<file path="config.mk">
export PLATFORM = asap7
export DESIGN_NAME = mc_control
export DESIGN_NICKNAME = d
export VERILOG_FILES = /design/src/rtl/mc_pkg.sv /design/src/rtl/alu_decoder.sv /design/src/rtl/mc_control.sv
export SDC_FILE = /design/constraint.sdc
export NUM_CORES = 1
export LEC_CHECK = 0
export BUFFER_PORTS_ARGS = -buffer_cell BUFx4_ASAP7_75t_R
export CAP_MARGIN = 20
export CORE_UTILIZATION = 35
export CORNER = TC
export CTS_BUF_LIST = BUFx16f_ASAP7_75t_R
export DETAILED_ROUTE_END_ITERATION = 8
export PLACE_DENSITY = 0.67
export SLEW_MARGIN = 10
export SYNTH_ARGS = -nofsm -noshare
export SYNTH_HDL_FRONTEND = slang
export SYNTH_HIERARCHICAL = 1
export SYNTH_MINIMUM_KEEP_SIZE = 0
export SYNTH_SLANG_ARGS = --single-unit
</file>
<file path="constraint.sdc">
# times in ps, capacitances in fF
create_clock -name clk -period 294 [get_ports clk]
set_input_delay 29.4 -clock clk [delete_from_list [all_inputs] [get_ports clk]]
set_output_delay 29.4 -clock clk [all_outputs]
set_load 1 [all_outputs]
</file>
<file path="src/rtl/mc_pkg.sv">
// Shared encodings for the multicycle RV32 control unit: FSM states, opcodes,
// datapath mux selects and the DECODE routing helper.
package mc_pkg;

  typedef enum logic [3:0] {
    S_FETCH, S_DECODE, S_MEMADR, S_MEMREAD, S_MEMWB, S_MEMWRITE, S_EXECR,
    S_EXECI, S_LUI, S_ALUWB, S_BRANCH, S_JAL, S_JALR, S_LINK
  } state_t;

  localparam logic [6:0] OP_LOAD   = 7'b0000011;
  localparam logic [6:0] OP_STORE  = 7'b0100011;
  localparam logic [6:0] OP_RTYPE  = 7'b0110011;
  localparam logic [6:0] OP_ITYPE  = 7'b0010011;
  localparam logic [6:0] OP_LUI    = 7'b0110111;
  localparam logic [6:0] OP_BRANCH = 7'b1100011;
  localparam logic [6:0] OP_JAL    = 7'b1101111;
  localparam logic [6:0] OP_JALR   = 7'b1100111;

  localparam logic [2:0] ALU_ADD   = 3'b000;
  localparam logic [2:0] ALU_SUB   = 3'b001;
  localparam logic [2:0] ALU_AND   = 3'b010;
  localparam logic [2:0] ALU_OR    = 3'b011;
  localparam logic [2:0] ALU_SLT   = 3'b101;
  localparam logic [2:0] ALU_PASSB = 3'b111;

  localparam logic [2:0] IMM_I = 3'b000;
  localparam logic [2:0] IMM_S = 3'b001;
  localparam logic [2:0] IMM_B = 3'b010;
  localparam logic [2:0] IMM_J = 3'b011;
  localparam logic [2:0] IMM_U = 3'b100;

  localparam logic [1:0] SRCA_PC    = 2'b00;
  localparam logic [1:0] SRCA_OLDPC = 2'b01;
  localparam logic [1:0] SRCA_RS1   = 2'b10;

  localparam logic [1:0] SRCB_RS2  = 2'b00;
  localparam logic [1:0] SRCB_IMM  = 2'b01;
  localparam logic [1:0] SRCB_FOUR = 2'b10;

  localparam logic [1:0] RES_ALUOUT = 2'b00;
  localparam logic [1:0] RES_RDATA  = 2'b01;
  localparam logic [1:0] RES_ALU    = 2'b10;

  // S_FETCH doubles as the "illegal instruction" marker.
  function automatic state_t decode_next(input logic [6:0] op, input logic [2:0] f3);
    case (op)
      OP_LOAD, OP_STORE: decode_next = S_MEMADR;
      OP_RTYPE:          decode_next = S_EXECR;
      OP_ITYPE:          decode_next = S_EXECI;
      OP_LUI:            decode_next = S_LUI;
      OP_BRANCH:         decode_next = (f3 == 3'b000 || f3 == 3'b001) ? S_BRANCH : S_FETCH;
      OP_JAL:            decode_next = S_JAL;
      OP_JALR:           decode_next = S_JALR;
      default:           decode_next = S_FETCH;
    endcase
  endfunction

endpackage

</file>
<file path="src/rtl/alu_decoder.sv">
// funct3/funct7 to ALU operation for register and immediate arithmetic.
module alu_decoder
  import mc_pkg::*;
(
  input  logic [2:0] funct3,
  input  logic       funct7b5,
  input  logic       opb5,
  output logic [2:0] alu_ctrl
);

  always_comb begin
    alu_ctrl = ALU_ADD;
    case (funct3)
      3'b110:  alu_ctrl = ALU_OR;
      3'b111:  alu_ctrl = ALU_AND;
      3'b010:  alu_ctrl = ALU_SLT;
      // only R-type (opb5) can mean sub; addi with imm bit 10 set stays add
      3'b000:  alu_ctrl = (funct7b5 && opb5) ? ALU_SUB : ALU_ADD;
      default: alu_ctrl = ALU_ADD;
    endcase
  end

endmodule

</file>
<file path="src/rtl/mc_control.sv">
// Multicycle RV32 control FSM with a bounded memory handshake; outputs are
// decoded from the state plus the memory/branch status inputs.
module mc_control
  import mc_pkg::*;
#(
  parameter int MEM_TIMEOUT = 16
) (
  input  logic        clk,
  input  logic        rst,
  input  logic [31:0] Instr,
  input  logic        EQ,
  input  logic        mem_ready,
  output logic        mem_req,
  output logic        AdrSrc,
  output logic        IRWrite,
  output logic        PCWrite,
  output logic        RegWrite,
  output logic        MemWrite,
  output logic [1:0]  ALUsrcA,
  output logic [1:0]  ALUsrcB,
  output logic [2:0]  ImmSrc,
  output logic [2:0]  ALUctrl,
  output logic [1:0]  Resultsrc,
  output logic        instr_done,
  output logic        illegal,
  output logic        bus_err
);

  localparam int CW = (MEM_TIMEOUT > 0) ? $clog2(MEM_TIMEOUT + 1) : 1;
  localparam logic [CW-1:0] TO_LIM = CW'(MEM_TIMEOUT);

  state_t        state;
  logic [CW-1:0] wait_cnt;
  logic [6:0]    op;
  logic [2:0]    f3;
  logic [2:0]    alu_fn;
  logic          mem_state, to_c, req_c, ack;
  logic          unused_instr;

  assign op           = Instr[6:0];
  assign f3           = Instr[14:12];
  assign unused_instr = &{1'b0, Instr[31], Instr[29:15], Instr[11:7]};

  alu_decoder u_alu_dec (
    .funct3   (f3),
    .funct7b5 (Instr[30]),
    .opb5     (Instr[5]),
    .alu_ctrl (alu_fn)
  );

  assign mem_state = (state == S_FETCH) || (state == S_MEMREAD) || (state == S_MEMWRITE);
  // the timeout cycle itself drops the request, so a late ready is ignored
  assign to_c  = (MEM_TIMEOUT > 0) && mem_state && (wait_cnt == TO_LIM);
  assign req_c = mem_state && !to_c;
  assign ack   = req_c && mem_ready;

  always_ff @(posedge clk) begin
    if (rst) begin
      state    <= S_FETCH;
      wait_cnt <= '0;
    end else begin
      case (state)
        S_FETCH:    if (to_c) state <= S_FETCH; else if (ack) state <= S_DECODE;
        S_DECODE:   state <= decode_next(op, f3);
        S_MEMADR:   state <= (op == OP_STORE) ? S_MEMWRITE : S_MEMREAD;
        S_MEMREAD:  if (to_c) state <= S_FETCH; else if (ack) state <= S_MEMWB;
        S_MEMWRITE: if (to_c || ack) state <= S_FETCH;
        S_EXECR, S_EXECI, S_LUI, S_JAL, S_LINK: state <= S_ALUWB;
        S_JALR:     state <= S_LINK;
        default:    state <= S_FETCH;
      endcase
      // every exit from a memory state clears, so each entry starts from zero
      if (to_c || ack)
        wait_cnt <= '0;
      else if (req_c && !mem_ready)
        wait_cnt <= wait_cnt + CW'(1);
    end
  end

  always_comb begin
    mem_req    = 1'b0;
    AdrSrc     = 1'b0;
    IRWrite    = 1'b0;
    PCWrite    = 1'b0;
    RegWrite   = 1'b0;
    MemWrite   = 1'b0;
    ALUsrcA    = SRCA_PC;
    ALUsrcB    = SRCB_RS2;
    ImmSrc     = IMM_I;
    ALUctrl    = ALU_ADD;
    Resultsrc  = RES_ALUOUT;
    instr_done = 1'b0;
    illegal    = 1'b0;
    bus_err    = 1'b0;
    if (!rst) begin
      case (state)
        S_FETCH: begin
          mem_req = req_c;
          bus_err = to_c;
          if (ack) begin
            IRWrite   = 1'b1;
            PCWrite   = 1'b1;
            ALUsrcB   = SRCB_FOUR;
            Resultsrc = RES_ALU;
          end
        end
        S_DECODE: begin
          ALUsrcA = SRCA_OLDPC;
          ALUsrcB = SRCB_IMM;
          ImmSrc  = (op == OP_JAL) ? IMM_J : IMM_B;
          illegal = (decode_next(op, f3) == S_FETCH);
        end
        S_MEMADR: begin
          ALUsrcA = SRCA_RS1;
          ALUsrcB = SRCB_IMM;
          ImmSrc  = (op == OP_STORE) ? IMM_S : IMM_I;
        end
        S_MEMREAD: begin
          mem_req = req_c;
          AdrSrc  = req_c;
          bus_err = to_c;
        end
        S_MEMWB: begin
          Resultsrc  = RES_RDATA;
          RegWrite   = 1'b1;
          instr_done = 1'b1;
        end
        S_MEMWRITE: begin
          mem_req    = req_c;
          AdrSrc     = req_c;
          MemWrite   = req_c;
          instr_done = ack;
          bus_err    = to_c;
        end
        S_EXECR: begin
          ALUsrcA = SRCA_RS1;
          ALUctrl = alu_fn;
        end
        S_EXECI: begin
          ALUsrcA = SRCA_RS1;
          ALUsrcB = SRCB_IMM;
          ALUctrl = alu_fn;
        end
        S_LUI: begin
          ALUsrcB = SRCB_IMM;
          ImmSrc  = IMM_U;
          ALUctrl = ALU_PASSB;
        end
        S_ALUWB: begin
          RegWrite   = 1'b1;
          instr_done = 1'b1;
        end
        S_BRANCH: begin
          ALUsrcA    = SRCA_RS1;
          ALUctrl    = ALU_SUB;
          PCWrite    = ((f3 == 3'b000) && EQ) || ((f3 == 3'b001) && !EQ);
          instr_done = 1'b1;
        end
        S_JAL: begin
          PCWrite = 1'b1;
          ALUsrcA = SRCA_OLDPC;
          ALUsrcB = SRCB_FOUR;
        end
        S_JALR: begin
          ALUsrcA   = SRCA_RS1;
          ALUsrcB   = SRCB_IMM;
          Resultsrc = RES_ALU;
          PCWrite   = 1'b1;
        end
        S_LINK: begin
          ALUsrcA = SRCA_OLDPC;
          ALUsrcB = SRCB_FOUR;
        end
        default: ;
      endcase
    end
  end

endmodule

</file>
==> results.md, run 1 <==
- Asr flop ratio synth: 0%
- Worst Clk Skew: between 1 and 1.5 ps
- Status: finished, violations left
- VDD IR max: between 6 and 7 mV
- Initial DRC Count: 35
- Clock share of power: between 10% and 20%
- Reg-to-reg slack, setup: 7 ps
- Failing checks: setup timing
- Synth area leader: DFFHQNx1
- Setup WS post-layout: -3.46 ps
- Yosys top cell area share: 14.2%
- Largest stage delay, worst path: around 53 ps
- Warnings, synthesis: 33
- CP arrival: about 270 ps
- Mapped Avg Cell Area: about 0.11 um2
- Via-per-instance ratio: about 6.4
- RSZ-0062 raised after global routing: true
- Antenna viol nets, final: 0
- Vias in the first global route: ~1,600
- Core Util, Final: roughly 53%
- Full die area: about 86 um2
- HPWL after detailed placement: roughly 330 um
- Leakage: roughly 28 nW
- Switch share: between 30% and 40%
- Post-synthesis instance area: between 15 and 20 um2
- Pin count of the biggest net entering global routing: 12
- Tmin final: approximately 300 ps
- Worst Max-Slew Pin Slew: 56.7 ps
- Starting density of the core: 36.6%
- Comb power frac: approximately 73%
- DRC: 0
- Post-DR wirelength/cell: between 1.5 and 2 um
- Reg2Reg Depth: 7
- FMAX: 3360 MHz
- DRT Pass-1 Iters: 3
- CTS Buf Count: 3
- Fin area: 26.9 um2
- Placement Rows: 26
- I/O pin count: 57
- Top FF cell, synth: DFFHQNx1
- Post-synthesis cell type count: 36
- CP Max Fanout: 7
- Kind of critical path: reg2out
- Fin nets: approximately 260
- Root Buffer: BUFx16f
- First-pass GRT wire length: 721 um
- Sequential fraction of the synthesis area: between 10% and 20%
- Area contributors post-synth: DFFHQNx1 (14%), AND3x1 (9.0%), AO21x1 (5.2%)
- Most frequent cell after synthesis: AND3x1
- Clock latency on the worst-skew pair: between 30 and 40 ps
- Gr usage total: ~6.3%
- Grt total ovfl: 0
- Flop pwr share: 11.8%
- Max Buffers Root-to-Sink: 2
- Final GP Congestion: 0.512
- Post-cts hold buffer count: 0
- Chain of cells forming the critical path: BUFx6f, NAND2x2, OR3x1, OR5x1, NAND2x1, AND3x1, BUFx4f
- Required @ worst endpoint: around 260 ps
- Setup violations, final: 2
- Slew headroom: 82.3%
- Crit path capture type: output port
- Net Sw Power: around 0.00022 W
- Worst Hold Class: in2reg
- H-tree depth: 1
- Slew Viols, Final: 0
- Vias: 1,736
- PD cells: roughly 22,000 nW/um2
- Core area: slightly above 50 um2
- MaxCap Viol Count: 0
- Area grow syn2layout: 45.6%
- Layout cell share with drive strength beyond 1: just under 50%
- Startpoint Class: register
- Setup WS pre-CTS: a little over 20 ps
- DRT Wirelength: 439 um
- Synth top cells by count: AND3x1 (19), INVx1 (14), AO21x1 (11), NOR2x1 (10), DFFHQNx1 (9)
- Synthesized Nets: 202
- Internal cell power: around 0.00036 W
- Mapped Cells: 166
- Diode count: 0
- Hold Crit Depth: 2
- Sinks on Clock Net: 9
- DIE HEIGHT: 9.26 um
- Final worst path period share: 101%
- Power after layout: approximately 0.00059 W
- Width of the die: about 9.3 um
- Crit path max-delay cell type: OR5x1
- Final count of hold timing violations: 0
- TritonCTS clock tree: done
- Yosys reg bits: 9
- Port Buffer Count: 35
- Placed instance area: roughly 24 um2
- Worst-path clk slew: roughly 7.6 ps
## logic make-up (layout without fill, tap and decap cells)
group                     count (synthesis)  in the layout  synth area share, %
DFF                                       9              9                 14.2
AOI/OAI and AO/OA                        39             39                 25.9
buffers and inverters                    29             84                 10.8
and+or+nand+nor                          82             82                 42.8
xor gates and xnor gates                  7              7                 6.17
## cell usage in the layout (no fill, tap or decap), types with 8 or more instances in the layout
cell type  instances
AND3x1            19
BUFx6f             9
BUFx3             20
AO21x1            11
OR5x1              8
BUFx4             32
NOR2x1             9
INVx1             14
## stage by stage
step           TNS (ps)  hold WS (ps)  instances
2_1_floorplan         0          56.7        166
3_3_place_gp          0          65.4        254
3_5_place_dp          0          64.8        254
4_1_cts           -24.5          27.2        267
5_1_grt           -30.0          30.0        273
6_report          -6.18          28.1        273
## final timing paths
| path | start | endpoint |
|---|---|---|
| worst max-delay path | state[0] | ImmSrc[0] |
| worst min-delay path | rst | state[3] |
| worst max register to register | state[2] | wait_cnt[3] |
| worst min register to register | wait_cnt[4] | wait_cnt[4] |
## worst max-delay path, delay by kind of cell, from the launching register on
family	cells	cell delay, ps
simple gates	5	137
flops	1	52
buf+inv	2	42
## power by group through the flow
stage | clock, W | sequential [W] | combinational [W]
2_1_floorplan | 0 | 0.0000609 | 0.000281
3_3_place_gp | 0 | 0.0000686 | 0.000353
3_5_place_dp | 0 | 0.0000688 | 0.000354
4_1_cts | 0.0000902 | 0.0000694 | 0.000394
5_1_grt | 0.0000915 | 0.0000699 | 0.000444
6_report | 0.0000898 | 0.0000691 | 0.000428
## flip-flops by register name (all words and copies together) (netlist names)
name      flops
state         4
wait_cnt      5
## area by class of cell
class                      count  area, um2
inverter                      15      0.714
timing repair buffer          65       6.79
sequential                     9       2.65
tap                           52       1.52
multi-input combinational    128       14.2
clock inverter                 1     0.0437
fill                         260       23.6
clock buffer                   3      0.962
## what timing repair did
action,in CTS,in global routing
pin swaps,7,11
gates cloned,0,0
setup buffers,9,6
resized for setup,7,12
setup endpoints to repair,8,10
## routing by layer
| layer | GRT usage [%] | up-vias | wire (um) |
|---|---|---|---|
| M7 | 0 | - | 0 |
| M1 | - | 721 | - |
| M6 | 0 | 0 | 0 |
| M5 | 1.68 | 0 | 8 |
| M4 | 2.41 | 12 | 42 |
| M3 | 11.7 | 88 | 209 |
| M2 | 14.7 | 915 | 178 |
Note: power is estimated with default switching activity, not from simulation.
==> run 2, diff against run 1 <==
--- a/config.mk
+++ b/config.mk
@@ -7,11 +7,13 @@
 export LEC_CHECK = 0
 export BUFFER_PORTS_ARGS = -buffer_cell BUFx4_ASAP7_75t_R
 export CAP_MARGIN = 20
+export CELL_PAD_IN_SITES_DETAIL_PLACEMENT = 0
+export CELL_PAD_IN_SITES_GLOBAL_PLACEMENT = 1
 export CORE_UTILIZATION = 35
 export CORNER = TC
 export CTS_BUF_LIST = BUFx16f_ASAP7_75t_R
 export DETAILED_ROUTE_END_ITERATION = 8
-export PLACE_DENSITY = 0.67
+export PLACE_DENSITY = 0.84
 export SLEW_MARGIN = 10
 export SYNTH_ARGS = -nofsm -noshare
 export SYNTH_HDL_FRONTEND = slang
==> run 2 against run 1 <==
Against the previous run:
- the flow still finishes with violations (setup timing)
- die area unchanged
- clock-buffer cell count unchanged
- combinational power down 7.9%
- core utilization fell by 2.3 points
- wire length shrank 2.1%
- power is 6.0% lower
- register-to-register slack gained 7 ps
- cell count is 1.5% lower
- worst setup slack improved by 2.1 ps
- clock skew about the same
- critical endpoint is now AdrSrc
==> results.md, run 2 (synthesis gave the netlist of run 1 again) <==
- Vias: 1,761 (was 1,736)
- Setup violations, final: 1 (was 2)
- Status: finished, violations left (unchanged)
- Power after layout: 0.000552 W (was 0.000587 W)
- Slew headroom: 82.7% (was 82.3%)
- H-tree depth: 1 (unchanged)
- Port Buffer Count: 35 (unchanged)
- DIE HEIGHT: 9.26 um (unchanged)
- Full die area: 85.7 um2 (unchanged)
- Required @ worst endpoint: 265 ps (about the same)
- Clock latency on the worst-skew pair: 35 ps (about the same)
- Width of the die: 9.26 um (unchanged)
- Hold Crit Depth: 2 (unchanged)
- Antenna viol nets, final: 0 (unchanged)
- Max FFs per register: 5 (unchanged)
- Diode count: 0 (unchanged)
- Crit Reg-Reg Startpoint: state[0] (was state[2])
- VDD IR max: 4.98 mV (was 6.02 mV)
- TritonCTS clock tree: done (unchanged)
- Post-DR wirelength/cell: 1.60 um (was 1.61 um)
- Setup WS post-layout: -1.35 ps (was -3.46 ps)
- Max Buffers Root-to-Sink: 2 (unchanged)
- Initial DRC Count: 25 (was 35)
- Kind of critical path: reg2out (unchanged)
- Core area: 50.4 um2 (unchanged)
- I/O pin count: 57 (unchanged)
- Most frequent cells in the layout: BUFx4 (31), BUFx3 (24), AND3x1 (19) (was BUFx4 (32), BUFx3 (20), AND3x1 (19))
- CP arrival: 266 ps (was 268 ps)
- Worst-path clk slew: 8 ps (about the same)
- Core Util, Final: 51.0% (was 53.3%)
- Starting density of the core: 36.6% (unchanged)
- Final GP Congestion: 0.509 (was 0.512)
- Area grow syn2layout: 39.4% (was 45.6%)
- Pin count of the biggest net entering global routing: 21 (was 12)
- CTS Buf Count: 3 (unchanged)
- Grt total ovfl: 0 (unchanged)
- Vias in the first global route: 1,630 (unchanged)
- DRC: 0 (unchanged)
- HPWL after detailed placement: 332 um (was 329 um)
- Post-Route Setup TNS: -1.35 ps (was -6.18 ps)
- Largest registers: wait_cnt: 5 flops, state: 4 flops (unchanged)
- Layout cell share with drive strength beyond 1: 46.5% (was 49.3%)
- Placement Rows: 26 (unchanged)
- Via-per-instance ratio: 6.55 (was 6.36)
- Worst Clk Skew: 1.05 ps (about the same)
- Final count of hold timing violations: 0 (unchanged)
- Final worst path period share: 100% (was 101%)
- MaxCap Viol Count: 0 (unchanged)
- Slew Viols, Final: 0 (unchanged)
- DRT Wirelength: 430 um (was 439 um)
- Leakage: 25.9 nW (was 28.1 nW)
- Worst Max-Slew Pin Slew: 55.5 ps (was 56.7 ps)
- DRT Pass-1 Iters: 4 (was 3)
- Sinks on Clock Net: 9 (unchanged)
- Worst Hold Class: in2reg (unchanged)
- Reg-to-reg slack, setup: 14 ps (was 7 ps)
- Tmin final: 295 ps (was 297 ps)
- Fin nets: 254 (was 258)
- PD cells: 21,500 nW/um2 (was 21,800 nW/um2)
- Reg2Reg Depth: 8 (was 7)
- Crit path capture type: output port (unchanged)
- Startpoint Class: register (unchanged)
- Reg-to-reg endpoint: wait_cnt[2] (was wait_cnt[3])
- Failing checks: setup timing (unchanged)
- Commonest non-fill, non-tap cell in the layout: BUFx4 (unchanged)
- First-pass GRT wire length: 705 um (was 721 um)
- Hold wc startpoint: rst (unchanged)
- Hold Path Sink: state[3] (unchanged)
- Tightest hold margin: 29.0 ps (was 28.1 ps)
- Most flops, register: wait_cnt (unchanged)
- Root Buffer: BUFx16f (unchanged)
- CP Max Fanout: 4 (was 7)
- Gr usage total: 6.17% (was 6.27%)
- FMAX: 3390 MHz (was 3360 MHz)
- RSZ-0062 raised after global routing: true (unchanged)
-- run 2: metal layers --
metal / vias up / routed length, um / track usage (%)
M7: - / 0 / 0
M6: 0 / 0 / 0
M5: 0 / 11 / 1.68
M4: 21 / 43 / 2.31
M3: 115 / 203 / 12.1
M2: 913 / 171 / 13.8
M1: 712 / - / -
-- run 2: through the flow --
step | instance area [um2] | worst slack [ps] | cells
after floorplan | 18.4 | 32.6 | 166
after global placement | 23.8 | 21.6 | 257
after detailed placement | 23.8 | 20.5 | 257
after CTS | 25.5 | -1.12 | 267
after global routing | 25.7 | -7.93 | 269
final | 25.7 | -1.35 | 269
-- run 2: cell type report --
cell class	instances	area (um2)
Inverter	15	0.671
Timing Repair Buffer	61	6.05
Tap cell	52	1.52
Clock inverter	1	0.0437
Multi-Input combinational cell	128	13.8
Clock buffer	3	0.962
Fill cell	287	24.7
Sequential cell	9	2.64
-- run 2: where the power goes --
group / leakage [nW] / switching (W) / total (W) / internal (W)
clock: 1.56 / 0.0000193 / 0.0000903 / 0.0000709
sequential: 2.06 / 0.0000119 / 0.0000673 / 0.0000555
combinational: 22.3 / 0.000179 / 0.000394 / 0.000215
-- run 2: how the worst max path moves through the flow --
stage	start	cells past startpoint	end
2_1_floorplan	state[2]	6	wait_cnt[3]
3_3_place_gp	state[0]	7	wait_cnt[2]
3_5_place_dp	state[0]	7	wait_cnt[2]
4_1_cts	state[3]	6	ImmSrc[0]
5_1_grt	state[0]	6	AdrSrc
6_report	state[0]	6	AdrSrc
-- run 2: repair_timing --
action                                  4_1_cts  5_1_grt
setup buffers                                 6        2
hold buffers                                  0        0
gates resized for setup                       5        4
pin swaps                                     8        5
endpoints found under the setup margin        5        5
hold endpoints to repair                      0        0
-- run 2: critical path: stages, from the launching register on --
cell and delay, ps:
DFFHQNx1 64, BUFx3 30, XNOR2x1 24, AO32x1 31, AND3x2 33, AND4x1 31
BUFx4f 19
==> run 3, diff against run 2 <==
==> constraint.sdc (replaced) <==
# times in ps, capacitances in fF
create_clock -name clk -period 343 [get_ports clk]
set_input_delay 34.3 -clock clk [delete_from_list [all_inputs] [get_ports clk]]
set_output_delay 34.3 -clock clk [all_outputs]
set_load 1 [all_outputs]
==> run 3 against run 2 <==
Against the previous run:
- largest power group unchanged
- flip-flop and latch count is the same
- largest cell class unchanged
- power shrank 24%
- clock power down 15%
- design area shrank 6.6%
- register-to-register slack improved by 35 ps
- worst setup slack improved by 17 ps
- combinational power decreased by 30%
- cell count shrank 6.3%
- the run now ends clean
- sequential share of layout area up 0.73 points
- highest routed layer unchanged
- core utilization shrank 3.4 points
==> results.md, run 3 (synthesis gave the netlist of run 1 again) <==
- Status: complete, no violations (was finished, violations left)
- Full die area: 85.7 um2 (unchanged)
- Width of the die: 9.26 um (unchanged)
- Setup WS pre-CTS: 43.4 ps (was 20.5 ps)
- Most frequent cells in the layout: BUFx4 (35), AND3x1 (19), INVx1 (15) (was BUFx4 (31), BUFx3 (24), AND3x1 (19))
- VDD IR max: 4.38 mV (was 4.98 mV)
- Tmin final: 327 ps
- Wire length on M3: 179 um (was 203 um)
- Worst-path clk slew: 8 ps (about the same)
- Leakage: 23.0 nW (was 25.9 nW)
- Via-per-instance ratio: 6.47 (was 6.55)
- Final count of hold timing violations: 0 (unchanged)
- Area grow syn2layout: 30.2% (was 39.4%)
- Setup WS post-layout: 15.8 ps (was -1.35 ps)
- Worst Hold Class: in2reg (unchanged)
- Placed instance area: 23.0 um2 (was 23.8 um2)
- CP Max Fanout: 9 (was 4)
- First-pass GRT wire length: 667 um (was 705 um)
- Placement Rows: 26 (unchanged)
- CTS Buf Count: 3 (unchanged)
- Setup Buffers After CTS: 0 (was 6)
- Kind of critical path: reg2out (unchanged)
- Sinks on Clock Net: 9 (unchanged)
- PD cells: 17,400 nW/um2 (was 21,500 nW/um2)
- Diode count: 0 (unchanged)
- Fin area: 24.0 um2 (was 25.7 um2)
- Startpoint Class: register (unchanged)
- Most flops, register: wait_cnt (unchanged)
- Slew Viols, Final: 0 (unchanged)
- CP arrival: 293 ps (was 266 ps)
- DIE HEIGHT: 9.26 um (unchanged)
- Vias in the first global route: 1,547 (was 1,630)
- Crit path capture type: output port (unchanged)
- Post-DR wirelength/cell: 1.57 um (was 1.60 um)
- WL M4: 35 um (was 43 um)
- Layout cell share with drive strength beyond 1: 41.5% (was 46.5%)
- Slew headroom: 76.2% (was 82.7%)
- Grt total ovfl: 0 (unchanged)
- Port Buffer Count: 35 (unchanged)
- Setup violations, final: 0 (was 1)
- Initial DRC Count: 20 (was 25)
- H-tree depth: 1 (unchanged)
- FMAX: 3060 MHz
- MaxCap Viol Count: 0 (unchanged)
- Required @ worst endpoint: 309 ps (was 265 ps)
- TritonCTS clock tree: done (unchanged)
- DRT Pass-1 Iters: 2 (was 4)
- Max FFs per register: 5 (unchanged)
- Post-cts hold buffer count: 0 (unchanged)
- Commonest non-fill, non-tap cell in the layout: BUFx4 (unchanged)
- Clock latency on the worst-skew pair: 34 ps (was 35 ps)
- Power after layout: 0.000419 W (was 0.000552 W)
- Routed M2 length: 168 um (was 171 um)
- Starting density of the core: 36.6% (unchanged)
- Antenna viol nets, final: 0 (unchanged)
- Vias: 1,631 (was 1,761)
- Core area: 50.4 um2 (unchanged)
- Final GP Congestion: 0.510 (was 0.509)
- Largest registers: wait_cnt: 5 flops, state: 4 flops (unchanged)
- Tightest hold margin: 34.2 ps (was 29.0 ps)
- Final worst path period share: roughly 95%
- Worst Clk Skew: 0.851 ps (was 1.05 ps)
- Max Buffers Root-to-Sink: 2 (unchanged)
- Top sig layer: M5 (unchanged)
- DRT Wirelength: 395 um (was 430 um)
- Gr usage total: 5.75% (was 6.17%)
- Fin nets: 237 (was 254)
- Worst Max-Slew Pin Slew: 76.1 ps (was 55.5 ps)
- HPWL after detailed placement: 315 um (was 332 um)
- DRC: 0 (unchanged)
- Pin count of the biggest net entering global routing: 14 (was 21)
- Root Buffer: BUFx16f (unchanged)
- Post-Route Setup TNS: 0 ps (was -1.35 ps)
- RSZ-0062 raised after global routing: false (was true)
- I/O pin count: 57 (unchanged)
- Resized Gates After CTS: 0 (was 5)
run 3: cell type report:
type	count	area (um2)
Fill cell	282	26.4
Clock buffer	3	0.962
Clock inverter	1	0.0437
Tap cell	52	1.52
Multi-Input combinational cell	128	13.8
Sequential cell	9	2.64
Timing Repair Buffer	44	4.36
Inverter	15	0.671
run 3: path summary, 6_finish.rpt:
check	from	to	slack [ps]	cells after the start
min	rst	state[3]	34	2
max reg2reg	state[2]	wait_cnt[3]	49	6
min reg2reg	wait_cnt[4]	wait_cnt[4]	70	2
max	state[3]	ImmSrc[0]	16	6
run 3: per-stage QoR:
step / util [%] / std cells
6_report: 47.6 / 252
5_1_grt: 47.6 / 252
4_1_cts: 47.6 / 252
3_5_place_dp: 45.6 / 248
3_3_place_gp: 45.6 / 248
2_1_floorplan: - / 166
run 3: worst max-delay path: stages, from the launching register on:
cell and delay, ps:
DFFHQNx1 80, INVx1 22, OR3x1 38, OR5x1 55, NAND2x1 15, AND3x1 25
BUFx4 24
run 3: metal layers:
metal | vias up | GRT usage, %
M1 | 677 | -
M2 | 855 | 14.3
M3 | 85 | 10.2
M4 | 14 | 1.61
M5 | 0 | 1.87
M6 | 0 | 0
M7 | - | 0
run 3: report_power, final:
part | total (W) | leakage (nW) | switching [W] | internal (W)
sequential | 0.0000671 | 2.06 | 0.0000195 | 0.0000476
clock | 0.0000771 | 1.56 | 0.0000163 | 0.0000608
combinational | 0.000275 | 19.4 | 0.000132 | 0.000142
